$ cat config.mk
export PLATFORM = ihp-sg13g2
export DESIGN_NAME = xor_parity_acc
export DESIGN_NICKNAME = d
export VERILOG_FILES = /design/src/rtl/xor_parity_pkg.sv /design/src/rtl/xor_reduce.sv /design/src/rtl/xor_parity_acc.sv
export SDC_FILE = /design/constraint.sdc
export NUM_CORES = 1
export LEC_CHECK = 0
export ABC_AREA = 1
export CAP_MARGIN = 15
export CORE_AREA = 18 18 81 84
export DETAILED_ROUTE_END_ITERATION = 8
export DIE_AREA = 0 0 99 102
export DONT_BUFFER_PORTS = 1
export PLACE_DENSITY = 0.82
export SYNTH_ARGS = -nofsm -noshare
export SYNTH_HDL_FRONTEND = slang
export SYNTH_SLANG_ARGS = --single-unit
$ cat constraint.sdc
create_clock -name clk -period 1.21 [get_ports clk]
set_input_delay 0.1815 -clock clk [delete_from_list [all_inputs] [get_ports clk]]
set_output_delay 0.1815 -clock clk [all_outputs]
set_load 0.02 [all_outputs]
$ cat src/rtl/xor_parity_pkg.sv
// Shared definitions for xor_parity_acc: FSM state encoding and counter sizing.
// The optional expected-parity check is enabled with XOR_PARITY_ERRCHK_EN.
package xor_parity_pkg;

  typedef enum logic [1:0] {
    IDLE  = 2'd0,
    ACCUM = 2'd1,
    DONE  = 2'd2
  } state_e;

  // Bits needed to hold a word count from 0 up to and including frame_len.
  function automatic int cnt_width(input int frame_len);
    int w;
    w = 1;
    for (int i = 1; i < 31; i++) begin
      if ((32'sd1 <<< i) < (frame_len + 32'sd1)) begin
        w = i + 1;
      end else begin
        w = w;
      end
    end
    return w;
  endfunction

endpackage

$ cat src/rtl/xor_reduce.sv
// XOR-reduction of a W-bit vector; yields the even-parity bit of the vector.
module xor_reduce #(
  parameter int W = 8
) (
  input  logic [W-1:0] vec,
  output logic         par
);

  assign par = ^vec;

endmodule

$ cat src/rtl/xor_parity_acc.sv
// Folds FRAME_LEN words into one XOR word plus parity and hands it off over valid/ready.
// Define XOR_PARITY_ERRCHK_EN to add the in_exp / out_err expected-parity check.
module xor_parity_acc
  import xor_parity_pkg::*;
#(
  parameter int DATA_W    = 8,
  parameter int FRAME_LEN = 4
) (
  input  logic              clk,
  input  logic              rst,
  input  logic              in_valid,
  output logic              in_ready,
  input  logic [DATA_W-1:0] in_data,
  output logic              out_valid,
  input  logic              out_ready,
  output logic [DATA_W-1:0] out_word,
  output logic              out_parity
`ifdef XOR_PARITY_ERRCHK_EN
  ,
  input  logic              in_exp,
  output logic              out_err
`endif
);

  localparam int              CNT_W    = cnt_width(FRAME_LEN);
  localparam logic [CNT_W-1:0] LAST_CNT = CNT_W'(FRAME_LEN - 1);
  localparam logic [CNT_W-1:0] CNT_ONE  = CNT_W'(1);

  state_e              state_r;
  logic [DATA_W-1:0]   acc_r;
  logic [CNT_W-1:0]    cnt_r;
  logic                in_ready_r;
  logic                out_valid_r;
  logic [DATA_W-1:0]   out_word_r;
  logic                out_parity_r;

  logic                take_s;
  logic                last_s;
  logic                drain_s;
  logic [DATA_W-1:0]   next_acc_s;
  logic                next_par_s;

  assign take_s     = in_valid & in_ready_r;
  assign last_s     = take_s & (cnt_r == LAST_CNT);
  assign drain_s    = out_valid_r & out_ready;
  assign next_acc_s = acc_r ^ in_data;

  // Parity of the word about to be latched, so out_parity is registered with out_word.
  xor_reduce #(
    .W (DATA_W)
  ) u_xor_reduce (
    .vec (next_acc_s),
    .par (next_par_s)
  );

  // Frame FSM with accumulator, word counter and registered handshake/result outputs.
  always_ff @(posedge clk or posedge rst) begin
    if (rst) begin
      state_r      <= IDLE;
      acc_r        <= '0;
      cnt_r        <= '0;
      in_ready_r   <= 1'b1;
      out_valid_r  <= 1'b0;
      out_word_r   <= '0;
      out_parity_r <= 1'b0;
    end else begin
      case (state_r)
        IDLE, ACCUM: begin
          if (last_s) begin
            state_r      <= DONE;
            acc_r        <= next_acc_s;
            cnt_r        <= cnt_r + CNT_ONE;
            in_ready_r   <= 1'b0;
            out_valid_r  <= 1'b1;
            out_word_r   <= next_acc_s;
            out_parity_r <= next_par_s;
          end else if (take_s) begin
            state_r <= ACCUM;
            acc_r   <= next_acc_s;
            cnt_r   <= cnt_r + CNT_ONE;
          end else begin
            state_r <= state_r;
          end
        end
        DONE: begin
          // in_ready stays low through the handoff cycle, giving the inter-frame bubble.
          if (drain_s) begin
            state_r      <= IDLE;
            acc_r        <= '0;
            cnt_r        <= '0;
            in_ready_r   <= 1'b1;
            out_valid_r  <= 1'b0;
            out_word_r   <= '0;
            out_parity_r <= 1'b0;
          end else begin
            state_r <= DONE;
          end
        end
        default: begin
          state_r      <= IDLE;
          acc_r        <= '0;
          cnt_r        <= '0;
          in_ready_r   <= 1'b1;
          out_valid_r  <= 1'b0;
          out_word_r   <= '0;
          out_parity_r <= 1'b0;
        end
      endcase
    end
  end

`ifdef XOR_PARITY_ERRCHK_EN
  logic out_err_r;

  // Compare the final parity with in_exp sampled alongside the last word of the frame.
  always_ff @(posedge clk or posedge rst) begin
    if (rst) begin
      out_err_r <= 1'b0;
    end else if (state_r != DONE && last_s) begin
      out_err_r <= next_par_s ^ in_exp;
    end else if (state_r == DONE && drain_s) begin
      out_err_r <= 1'b0;
    end else begin
      out_err_r <= out_err_r;
    end
  end

  assign out_err = out_err_r;
`endif

  assign in_ready   = in_ready_r;
  assign out_valid  = out_valid_r;
  assign out_word   = out_word_r;
  assign out_parity = out_parity_r;

endmodule

Word-level counts from Yosys, hierarchy flattened. Index checks and enable logic that the tools add are counted.

ROM bits: 0. Memories: 0. Output and inout port bits: 11. Word-level logic and storage cells: 45. Register bits after elaboration: 24. RAM bits: 0. Latch bits: 0.

Add/sub/neg operators: 1. Divide/modulo/power cells: 0. Muxes and demuxes: 22. Shift operators: 0. Multipliers: 0. $lt $le $gt $ge: 0. Bitwise gates (word level): 4. Reduce and logical (&&, ||, !) cells: 5. Eq/ne operators: 6.

Operator list (number): $mux 8 (4); $pmux 8 s2 (2); $mux 3 (3); $reduce_xor 8->1 (1); $xor 8x8->8 (1); $mux 2 (3); $pmux 1 s2 (3); $pmux 3 s2 (1); $mux 1 (5); $ne 2x2->1 const B (2); $pmux 2 s2 (1); $reduce_and 2->1 (2); $add 3x1->3 const B (1); $and 1x1->1 (3); $eq 3x2->1 const B (1); $ne 3x3->1 const B (1); $eq 2x1->1 const B (1); $eq 2x2->1 const B (1); $logic_not 2->1 (1); $reduce_or 2->1 (1).

Logic depth before layout (Yosys ltp). Gate-level depths: netlist (run 1).

Depth in word-level cells: 4. Gate-level depth with buffers: 9. Depth with buffers taken out: 8.

Hierarchy. A second synthesis (run 1) with hierarchy kept.

Cell total of the unflattened synthesis: 137. Area total of the unflattened synthesis: 2282.5 um^2.

By module, submodules not included: xor_parity_acc (cells an instance 122, times used 1, seq. area each 1175.7 um^2, area an instance 2108.3 um^2); xor_reduce (cells an instance 15, times used 1, seq. area each 0.0 um^2, area an instance 174.2 um^2).

Worst setup path after synthesis (run 1). OpenSTA, ideal clock, no wires.

Kind: reg2reg. From: reg out_valid_r, in the netlist out_valid. To: reg acc_r[0]. Setup time: 122 ps. Clock period less this slack: 872 ps. Path slack: 338 ps. Buffers on the path: 1. Data required time: 1088 ps. Stages on the path, launching flop included: 6. Arrival time: 751 ps. Path through: dfrbpq_1 -> nand2_1 -> nand3_1 -> nand2_2 -> buf_4 -> mux2_1.

Longest elaborated chain between the ends: 3.

RTL lines: start, declared (line xor_parity_acc.sv:33) `logic out_valid_r;`; start signal, assigned (line xor_parity_acc.sv:63) `out_valid_r <= 1'b0;`; start signal, assigned (line xor_parity_acc.sv:74) `out_valid_r <= 1'b1;`; start signal, assigned (line xor_parity_acc.sv:92) `out_valid_r <= 1'b0;`; $and 1x1->1 (line xor_parity_acc.sv:45) `assign drain_s = out_valid_r & out_ready;`; $ne 2x2->1 (no source line); $reduce_and 2->1 (no source line); end signal, assigned (line xor_parity_acc.sv:71) `acc_r <= next_acc_s;`; end signal, assigned (line xor_parity_acc.sv:79) `acc_r <= next_acc_s;`; end, declared (line xor_parity_acc.sv:30) `logic [DATA_W-1:0] acc_r;`.

No other way between the ends. A chain may end at the register's enable or synchronous reset.

Worst setup path in the final report (run 1).
From: reg state_r[1]. To: reg out_word_r[3], in the netlist out_word[3].

Longest elaborated chain between the ends: 4.

RTL lines: start, declared (line xor_parity_acc.sv:29) `state_e state_r;`; start signal, assigned (line xor_parity_acc.sv:82) `state_r <= state_r;`; $eq 2x1->1 or $logic_not 2->1 (tied branches) (line xor_parity_acc.sv:67) `case (state_r)`; $reduce_or 2->1 (line xor_parity_acc.sv:67); $ne 2x2->1 (no source line); $reduce_and 2->1 (no source line); end signal, assigned (line xor_parity_acc.sv:75) `out_word_r <= next_acc_s;`; end, declared (line xor_parity_acc.sv:34) `logic [DATA_W-1:0] out_word_r;`.

Parallel ways exist; a longest one is shown, timed or not.

==> results of run 1 <==
per-layer routing:
metal | track usage | vias up | routed length (um)
Metal1 | - | 438 | -
Metal2 | 0.138 | 375 | 1940
Metal4 | 0 | 2 | 136
Metal5 | 0 | - | 1
Metal3 | 0.0851 | 29 | 1530
worst max-delay path: cells and delay by family, from the launching register on:
| kind | cells | cell delay, ns |
|---|---|---|
| and+or+nand+nor | 3 | 0.48 |
| DFF | 1 | 0.26 |
| buffers and inverters | 1 | 0.18 |
| AOI/OAI and AO/OA | 1 | 0.05 |
cells by family after synthesis:
family / Yosys count / share of synthesized area
AO/OA/AOI/OAI: 16 / 0.0689
multiplexers: 8 / 0.0656
XOR/XNOR: 18 / 0.118
buffers and inverters: 15 / 0.0516
AND/OR/NAND/NOR: 46 / 0.165
flip-flops: 24 / 0.531
worst max path at each step:
stage                     from          end  slack [ns]  cells past startpoint
floorplan            out_valid     acc_r[0]        0.34                      5
global placement      in_ready  out_word[3]        0.21                      8
detailed placement    in_ready  out_word[4]        0.15                      8
CTS                 state_r[1]  out_word[3]        0.13                      5
global route          cnt_r[0]  out_word[4]       0.001                      7
finish              state_r[1]  out_word[3]        0.12                      5
per-stage QoR:
step	std cells	hold WS (ns)	setup WS, ns	power [mW]
6_report	136	0.123	0.119	3.34
5_1_grt	136	0.0930	0.00106	3.57
4_1_cts	136	0.113	0.128	3.36
3_5_place_dp	131	0.293	0.154	3.12
3_3_place_gp	131	0.287	0.213	3.02
2_1_floorplan	127	0.269	0.338	2.87
registers in the layout, indices dropped and copies added (netlist names):
register / count
cnt_r: 3
out_parity: 1
state_r: 2
in_ready: 1
out_word: 8
out_valid: 1
acc_r: 8
cell type report:
class | instances | area, um2
Fill cell | 217 | 1740
Timing Repair Buffer | 7 | 50.8
Multi-Input combinational cell | 88 | 924
Sequential cell | 24 | 1180
Clock buffer | 5 | 45.4
Inverter | 12 | 70.8
power groups by stage:
stage / clock, mW / sequential [mW] / combinational, mW
floorplan: 0 / 1.84 / 1.02
global placement: 0 / 1.90 / 1.12
detailed placement: 0 / 1.92 / 1.20
CTS: 0.251 / 1.90 / 1.21
global route: 0.281 / 1.93 / 1.37
finish: 0.242 / 1.89 / 1.21
cell usage in the layout (no fill, tap or decap):
| cell | Yosys | routed |
|---|---|---|
| sg13g2_inv_1 | 9 | 9 |
| sg13g2_nor2_1 | 10 | 10 |
| sg13g2_nor2_2 | 2 | 2 |
| sg13g2_buf_2 | 0 | 5 |
| sg13g2_xor2_1 | 5 | 5 |
| sg13g2_mux2_1 | 8 | 8 |
| sg13g2_nand3_1 | 3 | 3 |
| sg13g2_o21ai_1 | 9 | 9 |
| sg13g2_buf_1 | 0 | 7 |
| sg13g2_a21o_1 | 2 | 2 |
| sg13g2_xnor2_1 | 13 | 13 |
| sg13g2_dfrbpq_1 | 24 | 24 |
| sg13g2_nand2_1 | 26 | 26 |
| sg13g2_inv_2 | 3 | 3 |
| sg13g2_a21oi_1 | 5 | 5 |
| sg13g2_nand2_2 | 5 | 5 |
==> insert_results.sql, run 1 <==
INSERT INTO impl_metrics (metric_group, metric, value, unit) VALUES
('outcome', 'result_of_the_run', 'finished, final reports clean', ''),
('pwr', 'seq_power_share', '0.565', ''),
('hold_path', 'whs_endpoint', 'state_r[0]', ''),
('run', 'drv.max_cap_violation_count', '0', ''),
('yosys', 'yosysTopAreaCellShare', '0.531', ''),
('yosys', 'synth_top_area_cell', 'sg13g2_dfrbpq_1', ''),
('placed_design', 'post_dp_cell_area', '2220', 'um2'),
('timing', 'finClkSkew', '0.00759', 'ns'),
('floorplanning', 'floorplan.die.height', '102', 'um'),
('yosys', 'netlist_top_cells_count', '26 x sg13g2_nand2_1, 24 x sg13g2_dfrbpq_1, 13 x sg13g2_xnor2_1', ''),
('floorplanning', 'fp-row-count', '17', ''),
('yosys', 'synth_ff_type', 'sg13g2_dfrbpq_1', ''),
('drt', 'postRouteWirelength', '3.61', 'mm'),
('final_layout', 'diodes', '0', ''),
('worst_setup_path', 'cp_slowest_cell', 'sg13g2_dfrbpq_1', ''),
('timing', 'max_freq', '916', 'MHz'),
('pwr', 'ir_drop', '0.0107', 'V'),
('yosys', 'synthesis.nets', '139', ''),
('worst_setup_path', 'reg_to_reg_startpoint', 'state_r[1]', ''),
('floorplanning', 'design.core.area', '4010', 'um2'),
('hold_path', 'hold_path.startpoint', 'in_valid', ''),
('cts', 'ctsLongestPathBuffers', '2', ''),
('worst_setup_path', 'regToRegSetupSlack', '0.12', 'ns'),
('floorplanning', 'floorplan.die_area', '10100', 'um2'),
('cts', 'clk_transition_reported_paths', '0.07', 'ns'),
('worst_setup_path', 'crit_path_cell_trace', 'nand3_1, nand2_2, buf_1, nand2_1, o21ai_1', ''),
('worst_setup_path', 'reg2regPathDepth', '5', ''),
('floorplanning', 'ios', '23', ''),
('drt', 'routed_wire_length_per_instance', '26.6', 'um'),
('yosys', 'ys_top_cells_by_area', 'sg13g2_dfrbpq_1 53%, sg13g2_nand2_1 8.5%, sg13g2_xnor2_1 8.5%', ''),
('yosys', 'post_synthesis_instance_total', '127', ''),
('timing', 'setup-violations-final', '0', ''),
('worst_setup_path', 'regToRegEndpoint', 'out_word[3]', ''),
('worst_setup_path', 'timing.critical_path.arrival', '1.17', 'ns'),
('timing', 'timing.slew.headroom', '0.905', ''),
('drt', 'detail_route.iter0.violations', '62', ''),
('placed_design', 'dpl.hpwl', '2.88', 'mm'),
('pwr', 'power_frac_comb', '0.363', ''),
('placed_design', 'globalplace.congestion', '0.487', ''),
('yosys', 'synth_cell_types', '15', ''),
('cts', 'postCtsHoldBufs', '0', ''),
('pwr', 'power.net_switching', '1.09', 'mW'),
('floorplanning', 'floorplan.initialDensity', '0.552', ''),
('cts', 'tritoncts_num_sinks', '24', ''),
('cts', 'cts_tree', 'done', ''),
('worst_setup_path', 'cp_slowest_stage_delay', '0.26', 'ns'),
('pwr', 'switching_share', '0.328', ''),
('yosys', 'cell_area_after_technology_mapping', '2210', 'um2'),
('cts', 'clockRootBuffer', 'sg13g2_buf_2', ''),
('pwr', 'leakagePower', '119', 'nW'),
('hold_path', 'worstHoldPathCells', '2', ''),
('cts', 'tritoncts.num_buffers', '5', ''),
('cts', 'post_cts.resized_instances', '0', ''),
('timing', 'tightest_slew', '0.239', 'ns'),
('worst_setup_path', 'path_max_fanout', '8', ''),
('floorplanning', 'tapCellCount', '0', ''),
('drt', 'vias_per_cell', '6.21', ''),
('yosys', 'synth_seq_cells', '24', ''),
('pwr', 'p_int', '2.24', 'mW'),
('worst_setup_path', 'worstSetupPathType', 'reg -> reg', ''),
('timing', 'setup_tns', '0', 'ns'),
('final_layout', 'areaGrowthSynthToFinish', '2.38', '%'),
('cts', 'htree_levels', '2', ''),
('final_layout', 'finish.instance_area', '2270', 'um2'),
('timing', 'period_needed', '1.09', 'ns'),
('yosys', 'yosysWarningCount', '1', ''),
('pwr', 'p_per_area', '1470', 'nW/um2'),
('timing', 'hold_violations', '0', ''),
('grt', 'first_global_vias', '910', ''),
('grt', 'grt_remaining_overflow', '0', ''),
('timing', 'rsz0062_at_grt', 'false', '');
Power figures use the tool's default switching activity.
==> run 2, diff against run 1 <==
- CTS_BUF_LIST: not set -> sg13g2_buf_16
==> run 2 against run 1 <==
Compared with the run above:
- non-clock buffer count stayed put
- critical path depth is 2 higher
- combinational power is essentially flat
- clock skew shrank 0.0062 ns
- sequential cell count is the same
- clock power rose to 3.4 times the previous value
- worst setup slack improved by 0.0083 ns
- worst hold slack gained 0.065 ns
- largest power group unchanged
- highest routed layer is now Metal4
==> insert_results.sql, run 2 (synthesized netlist as in run 1, its figures left out) <==
INSERT INTO impl_metrics (metric_group, metric, value, unit) VALUES
('outcome', 'result_of_the_run', 'finished, final reports clean', ''),
('drt', 'routed_wire_length_per_instance', '26.6', 'um'),
('cts', 'tritoncts.num_buffers', '5', ''),
('floorplanning', 'tapCellCount', '0', ''),
('worst_setup_path', 'critical-path-top-delay-family', 'simple AND/OR/NAND/NOR gates', ''),
('drt', 'detail_route.iter0.violations', '84', ''),
('hold_path', 'worstHoldPathCells', '2', ''),
('floorplanning', 'floorplan.initialDensity', '0.552', ''),
('final_layout', 'finish.instance_area', '2450', 'um2'),
('final_layout', 'diodes', '0', ''),
('hold_path', 'hold_path.startpoint', 'in_valid', ''),
('run', 'drv.max_cap_violation_count', '0', ''),
('drt', 'drt_pass1_iterations', '4', ''),
('cts', 'ctsLongestPathBuffers', '2', ''),
('grt', 'grt_remaining_overflow', '0', ''),
('floorplanning', 'design.core.area', '4010', 'um2'),
('pwr', 'total_power', '3.94', 'mW'),
('worst_setup_path', 'path_max_fanout', '8', ''),
('timing', 'fanout_violations', '0', ''),
('cts', 'htree_levels', '2', ''),
('timing', 'period_needed', '1.08', 'ns'),
('pwr', 'ir_drop', '0.0108', 'V'),
('worst_setup_path', 'critical-path-top-cell-by-count', 'sg13g2_nand2_2', ''),
('floorplanning', 'ios', '23', ''),
('worst_setup_path', 'crit_path_cell_trace', 'nand3_1, nor2_2, inv_2, nand2_2, nand2_2, buf_1, o21ai_1', ''),
('timing', 'rsz0062_at_grt', 'false', ''),
('timing', 'min_period_over_period', '0.895', ''),
('timing', 'timing.slew.headroom', '0.906', ''),
('cts', 'cts_tree', 'done', ''),
('final_layout', 'layout.cells.most_common_list', '26 x sg13g2_nand2_1, 24 x sg13g2_dfrbpq_1, 13 x sg13g2_xnor2_1', ''),
('timing', 'finClkSkew', '0.00138', 'ns'),
('placed_design', 'dpl.hpwl', '2.88', 'mm'),
('placed_design', 'globalplace.congestion', '0.487', ''),
('grt', 'grt_first_pass_wirelength', '5.82', 'mm'),
('hold_path', 'worst_hold_path_type', 'in -> reg', ''),
('cts', 'postCtsHoldBufs', '0', ''),
('worst_setup_path', 'crit_path_start_kind', 'flop', ''),
('floorplanning', 'floorplan.die_area', '10100', 'um2'),
('worst_setup_path', 'reg2regPathDepth', '7', ''),
('timing', 'tightest_slew', '0.236', 'ns'),
('pwr', 'p_per_area', '1610', 'nW/um2'),
('drt', 'postRouteWirelength', '3.62', 'mm'),
('final_layout', 'layout_commonest_cell', 'sg13g2_nand2_1', ''),
('grt', 'grt_usage', '0.0552', ''),
('cts', 'tritoncts_num_sinks', '24', ''),
('timing', 'max_freq', '923', 'MHz'),
('worst_setup_path', 'reg_to_reg_startpoint', 'cnt_r[0]', ''),
('grt', 'first_global_vias', '913', ''),
('timing', 'final_max_slew_viol_count', '0', ''),
('cts', 'cts.repair_timing.setup_buffer_count', '0', ''),
('worst_setup_path', 'cp_slowest_cell', 'sg13g2_dfrbpq_1', ''),
('drt', 'vias_per_cell', '6.10', ''),
('worst_setup_path', 'timing.critical_path.arrival', '1.08', 'ns'),
('cts', 'clk_latency', '0.13', 'ns'),
('final_layout', 'design.final.nets', '150', ''),
('worst_setup_path', 'regToRegSetupSlack', '0.13', 'ns'),
('drt', 'postRouteAntennaNets', '0', ''),
('worst_setup_path', 'path_buf_inv', '2', ''),
('floorplanning', 'die_width', '99', 'um'),
('floorplanning', 'fp-row-count', '17', ''),
('worst_setup_path', 'regToRegEndpoint', 'out_word[4]', ''),
('worst_setup_path', 'critPathCaptureType', 'flop', ''),
('pwr', 'leakagePower', '114', 'nW'),
('grt', 'grt_antenna_before_repair', '0', ''),
('worst_setup_path', 'crit_required', '1.21', 'ns'),
('grt', 'grt_max_degree', '9', ''),
('worst_setup_path', 'cp_slowest_stage_delay', '0.21', 'ns'),
('final_layout', 'share_of_final_layout_standard_cells_stronger_than_drive_strength_1', '0.110', ''),
('placed_design', 'port_buffers', '0', ''),
('drt', 'vias', '829', ''),
('timing', 'hold_violations', '0', ''),
('timing', 'setup_tns', '0', 'ns'),
('drt', 'route.detailed.drc', '0', ''),
('worst_setup_path', 'worstSetupPathType', 'reg -> reg', ''),
('placed_design', 'post_dp_cell_area', '2220', 'um2'),
('floorplanning', 'floorplan.die.height', '102', 'um'),
('cts', 'post_cts.resized_instances', '0', ''),
('final_layout', 'areaGrowthSynthToFinish', '10.6', '%'),
('timing', 'setup-violations-final', '0', ''),
('hold_path', 'whs_endpoint', 'state_r[0]', ''),
('cts', 'clockRootBuffer', 'sg13g2_buf_16', ''),
('cts', 'clk_transition_reported_paths', '0.02', 'ns');
-- run 2: worst max-delay path by stage --
stage	from	to	slack, ns	depth (start not counted)
5_1_grt	cnt_r[0]	out_word[4]	0.01	7
4_1_cts	in_ready	out_word[4]	0.14	8
2_1_floorplan	out_valid	acc_r[0]	0.34	5
3_5_place_dp	in_ready	out_word[4]	0.15	8
6_report	cnt_r[0]	out_word[4]	0.13	7
3_3_place_gp	in_ready	out_word[3]	0.21	8
-- run 2: where the power goes --
| part | internal, mW | total (mW) | switching [mW] |
|---|---|---|---|
| registers | 1.63 | 1.90 | 0.264 |
| logic | 0.542 | 1.21 | 0.666 |
| clock network | 0.601 | 0.831 | 0.230 |
| total | 2.78 | 3.94 | 1.16 |
-- run 2: final cells by class --
class | count | area [um2]
Sequential cell | 24 | 1180
Timing Repair Buffer | 7 | 50.8
Fill cell | 202 | 1560
Clock buffer | 5 | 227
Multi-Input combinational cell | 88 | 924
Inverter | 12 | 70.8
-- run 2: per-stage QoR --
| stage | util | hold slack, ns | cells | setup slack, ns |
|---|---|---|---|---|
| floorplan | - | 0.269 | 127 | 0.338 |
| global placement | 0.554 | 0.287 | 131 | 0.213 |
| detailed placement | 0.554 | 0.293 | 131 | 0.154 |
| CTS | 0.610 | 0.186 | 136 | 0.139 |
| global route | 0.610 | 0.192 | 136 | 0.0122 |
| finish | 0.610 | 0.188 | 136 | 0.127 |
-- run 2: worst register-to-register path: stages (launching register included) --
cell and delay, ns:
sg13g2_dfrbpq_1 0.21, sg13g2_nand3_1 0.12, sg13g2_nor2_2 0.08, sg13g2_inv_2 0.05, sg13g2_nand2_2 0.05, sg13g2_nand2_2 0.14, sg13g2_buf_1 0.17, sg13g2_o21ai_1 0.12
-- run 2: layer usage --
metal | track usage | wire, um
Metal5 | 0 | 0
Metal2 | 0.142 | 2000
Metal4 | 0 | 110
Metal3 | 0.0844 | 1510
==> run 3, diff against run 2 <==
- ABC_AREA: 1 -> not set
- CTS_CLUSTER_SIZE: not set -> 7
- PLACE_DENSITY: 0.82 -> 0.85
==> run 3 against run 2 <==
Compared with the run above:
- sequential share of layout area down 1.8 points
- total power down 9.9%
- via count grew 21%
- synthesized area grew 3.5%
- critical path depth down 1
- worst hold slack worse by 0.018 ns
- cell count up 13%
- core utilization up 2.4 points
- sequential power shrank 3%
- non-clock buffer count grew 5
- largest cell class unchanged
==> insert_results.sql, run 3 <==
INSERT INTO impl_metrics (metric_group, metric, value, unit) VALUES
('worst_setup_path', 'path_max_fanout', '8', ''),
('timing', 'setup_ws', '0.147', 'ns'),
('timing', 'setup_tns', '0', 'ns'),
('placed_design', 'dpl.hpwl', '2.99', 'mm'),
('pwr', 'ir_drop', '0.00683', 'V'),
('floorplanning', 'fp-row-count', '17', ''),
('cts', 'cts.repair_timing.setup_buffer_count', '0', ''),
('placed_design', 'place_worst_setup_slack', '0.159', 'ns'),
('yosys', 'synthesis.nets', '154', ''),
('yosys', 'synth_seq_cells', '24', ''),
('timing', 'timing.slew.headroom', '0.911', ''),
('drt', 'route.detailed.drc', '0', ''),
('worst_setup_path', 'crit_path_start_kind', 'flop', ''),
('yosys', 'synth_cell_types', '20', ''),
('cts', 'clockRootBuffer', 'sg13g2_buf_16', ''),
('placed_design', 'globalplace.congestion', '0.496', ''),
('grt', 'grt_first_pass_wirelength', '6.19', 'mm'),
('floorplanning', 'design.core.area', '4010', 'um2'),
('drt', 'postRouteWirelength', '3.85', 'mm'),
('timing', 'tightest_slew', '0.222', 'ns'),
('outcome', 'result_of_the_run', 'finished, final reports clean', ''),
('cts', 'clk_latency', '0.13', 'ns'),
('yosys', 'yosysWarningCount', '1', ''),
('timing', 'period_needed', '1.06', 'ns'),
('placed_design', 'post_dp_cell_area', '2320', 'um2'),
('final_layout', 'design.final.nets', '167', ''),
('grt', 'first_global_vias', '930', ''),
('grt', 'grt_max_degree', '9', ''),
('timing', 'max_freq', '940', 'MHz'),
('final_layout', 'fillCellCount', '195', ''),
('pwr', 'p_per_area', '1390', 'nW/um2'),
('drt', 'routed_wire_length_per_instance', '25.2', 'um'),
('floorplanning', 'floorplan.die_area', '10100', 'um2'),
('worst_setup_path', 'timing.critical_path.arrival', '1.06', 'ns'),
('floorplanning', 'die_width', '99', 'um'),
('final_layout', 'layout_commonest_cell', 'sg13g2_o21ai_1', ''),
('floorplanning', 'ios', '23', ''),
('drt', 'drt_pass1_iterations', '4', ''),
('timing', 'min_period_over_period', '0.879', ''),
('worst_setup_path', 'worstSetupPathType', 'reg -> reg', ''),
('yosys', 'synth_area_per_cell', '16.1', 'um2'),
('final_layout', 'final_core_utilization', '0.634', ''),
('final_layout', 'finish.instance_area', '2540', 'um2'),
('yosys', 'synth.most_common_cell', 'sg13g2_o21ai_1', ''),
('timing', 'fanout_violations', '0', ''),
('timing', 'finClkSkew', '0.00148', 'ns'),
('cts', 'clk_transition_reported_paths', '0.02', 'ns'),
('yosys', 'synth_top_area_cell', 'sg13g2_dfrbpq_1', ''),
('hold_path', 'worst_hold_path_type', 'in -> reg', ''),
('timing', 'final_max_slew_viol_count', '0', ''),
('worst_setup_path', 'critPathCaptureType', 'flop', ''),
('timing', 'rsz0062_at_grt', 'false', ''),
('worst_setup_path', 'critical-path-top-delay-family', 'simple AND/OR/NAND/NOR gates', ''),
('timing', 'hold_violations', '0', ''),
('cts', 'post_cts.resized_instances', '0', ''),
('floorplanning', 'floorplan.initialDensity', '0.571', ''),
('yosys', 'ys_top_cells_by_area', 'sg13g2_dfrbpq_1 51%, sg13g2_o21ai_1 16%, sg13g2_xnor2_1 9.5%', ''),
('yosys', 'cell_area_after_technology_mapping', '2290', 'um2'),
('cts', 'htree_levels', '2', ''),
('cts', 'postCtsHoldBufs', '0', ''),
('drt', 'postRouteAntennaNets', '0', ''),
('placed_design', 'port_buffers', '0', ''),
('final_layout', 'layout.cells.most_common_list', '40 x sg13g2_o21ai_1, 24 x sg13g2_dfrbpq_1, 15 x sg13g2_xnor2_1', ''),
('yosys', 'yosysTopAreaCellShare', '0.513', ''),
('yosys', 'synth-seq-area-share', '0.513', ''),
('floorplanning', 'floorplan.die.height', '102', 'um'),
('final_layout', 'sequential_cell_area', '1180', 'um2'),
('worst_setup_path', 'crit_path_cell_trace', 'nor2b_1, nand2_1, o21ai_1, buf_2, o21ai_1, o21ai_1', ''),
('yosys', 'netlist_top_cells_count', '40 x sg13g2_o21ai_1, 24 x sg13g2_dfrbpq_1, 15 x sg13g2_xnor2_1', ''),
('final_layout', 'diodes', '0', ''),
('pwr', 'leakagePower', '111', 'nW'),
('grt', 'grt_remaining_overflow', '0', ''),
('timing', 'setup-violations-final', '0', ''),
('worst_setup_path', 'path_buf_inv', '1', ''),
('cts', 'cts_tree', 'done', ''),
('worst_setup_path', 'critical-path-top-cell-by-count', 'sg13g2_o21ai_1', ''),
('run', 'drv.max_cap_violation_count', '0', ''),
('final_layout', 'areaGrowthSynthToFinish', '11.0', '%'),
('final_layout', 'share_of_final_layout_standard_cells_stronger_than_drive_strength_1', '0.0654', ''),
('final_layout', 'multiInputGateArea', '971', 'um2'),
('worst_setup_path', 'crit_required', '1.21', 'ns'),
('grt', 'grt_usage', '0.0582', ''),
('yosys', 'synth_ff_type', 'sg13g2_dfrbpq_1', ''),
('drt', 'vias', '1000', ''),
('worst_setup_path', 'cp_slowest_cell', 'sg13g2_dfrbpq_1', ''),
('cts', 'ctsLongestPathBuffers', '2', ''),
('worst_setup_path', 'cp_slowest_stage_delay', '0.20', 'ns'),
('yosys', 'post_synthesis_instance_total', '142', ''),
('floorplanning', 'tapCellCount', '0', ''),
('cts', 'tritoncts_num_sinks', '24', ''),
('drt', 'vias_per_cell', '6.54', ''),
('drt', 'detail_route.iter0.violations', '106', ''),
('cts', 'tritoncts.num_buffers', '5', ''),
('grt', 'grt_antenna_before_repair', '0', '');
==> run 3: changes by cell type in the layout (fill, tap and decap cells not counted), moves of 4 or more <==
cell | before | now
sg13g2_mux2_1 | 8 | 0
sg13g2_xor2_1 | 5 | 0
sg13g2_nand2b_1 | 0 | 8
sg13g2_nand2_1 | 26 | 10
sg13g2_nand2_2 | 5 | 1
sg13g2_o21ai_1 | 9 | 40
==> run 3: path summary, 6_finish.rpt <==
kind / startpoint / slack [ns] / depth (start not counted) / endpoint
min: in_data[4] / 0.17 / 2 / acc_r[4]
min in group asynchronous: rst / 0.30 / 1 / out_word[6]
max: state_r[1] / 0.15 / 6 / acc_r[0]
min reg2reg: cnt_r[2] / 0.30 / 2 / cnt_r[2]
max reg2reg: state_r[1] / 0.15 / 6 / acc_r[0]
max in group asynchronous: rst / 0.62 / 2 / cnt_r[2]
==> run 3: kinds of logic (layout without fill, tap and decap cells) <==
kind of cell,after synthesis,count (layout),synth area share
AO/OA/AOI/OAI,48,48,0.190
AND/OR/NAND/NOR,37,37,0.139
flip-flops,24,24,0.513
buffers and inverters,18,29,0.0633
XOR/XNOR,15,15,0.0950
==> run 3: metal layers <==
metal   up-vias  part of all wire  wire length, um  GRT usage
Metal1      511                 -                -          -
Metal2      456              0.54             2080      0.154
Metal3       33              0.42             1620     0.0855
Metal4        0             0.037              144          0
Metal5        -                 0                0          0
==> run 3: through the flow <==
stage	instances	power [mW]	hold slack (ns)
floorplan	142	2.50	0.268
global placement	148	2.66	0.285
detailed placement	148	2.71	0.291
CTS	153	3.55	0.162
global route	153	3.74	0.167
finish	153	3.55	0.171
==> run 3: report_power, final <==
| group | internal (mW) | switching (mW) |
|---|---|---|
| logic | 0.402 | 0.482 |
| registers | 1.56 | 0.272 |
| clock network | 0.601 | 0.225 |
==> run 3: area by class of cell <==
class	instances	share of cell area
clock buffers	5	0.0892
inverters	12	0.0257
multi-input cells	100	0.382
flip-flops and latches	24	0.462
repair buffers	12	0.0414
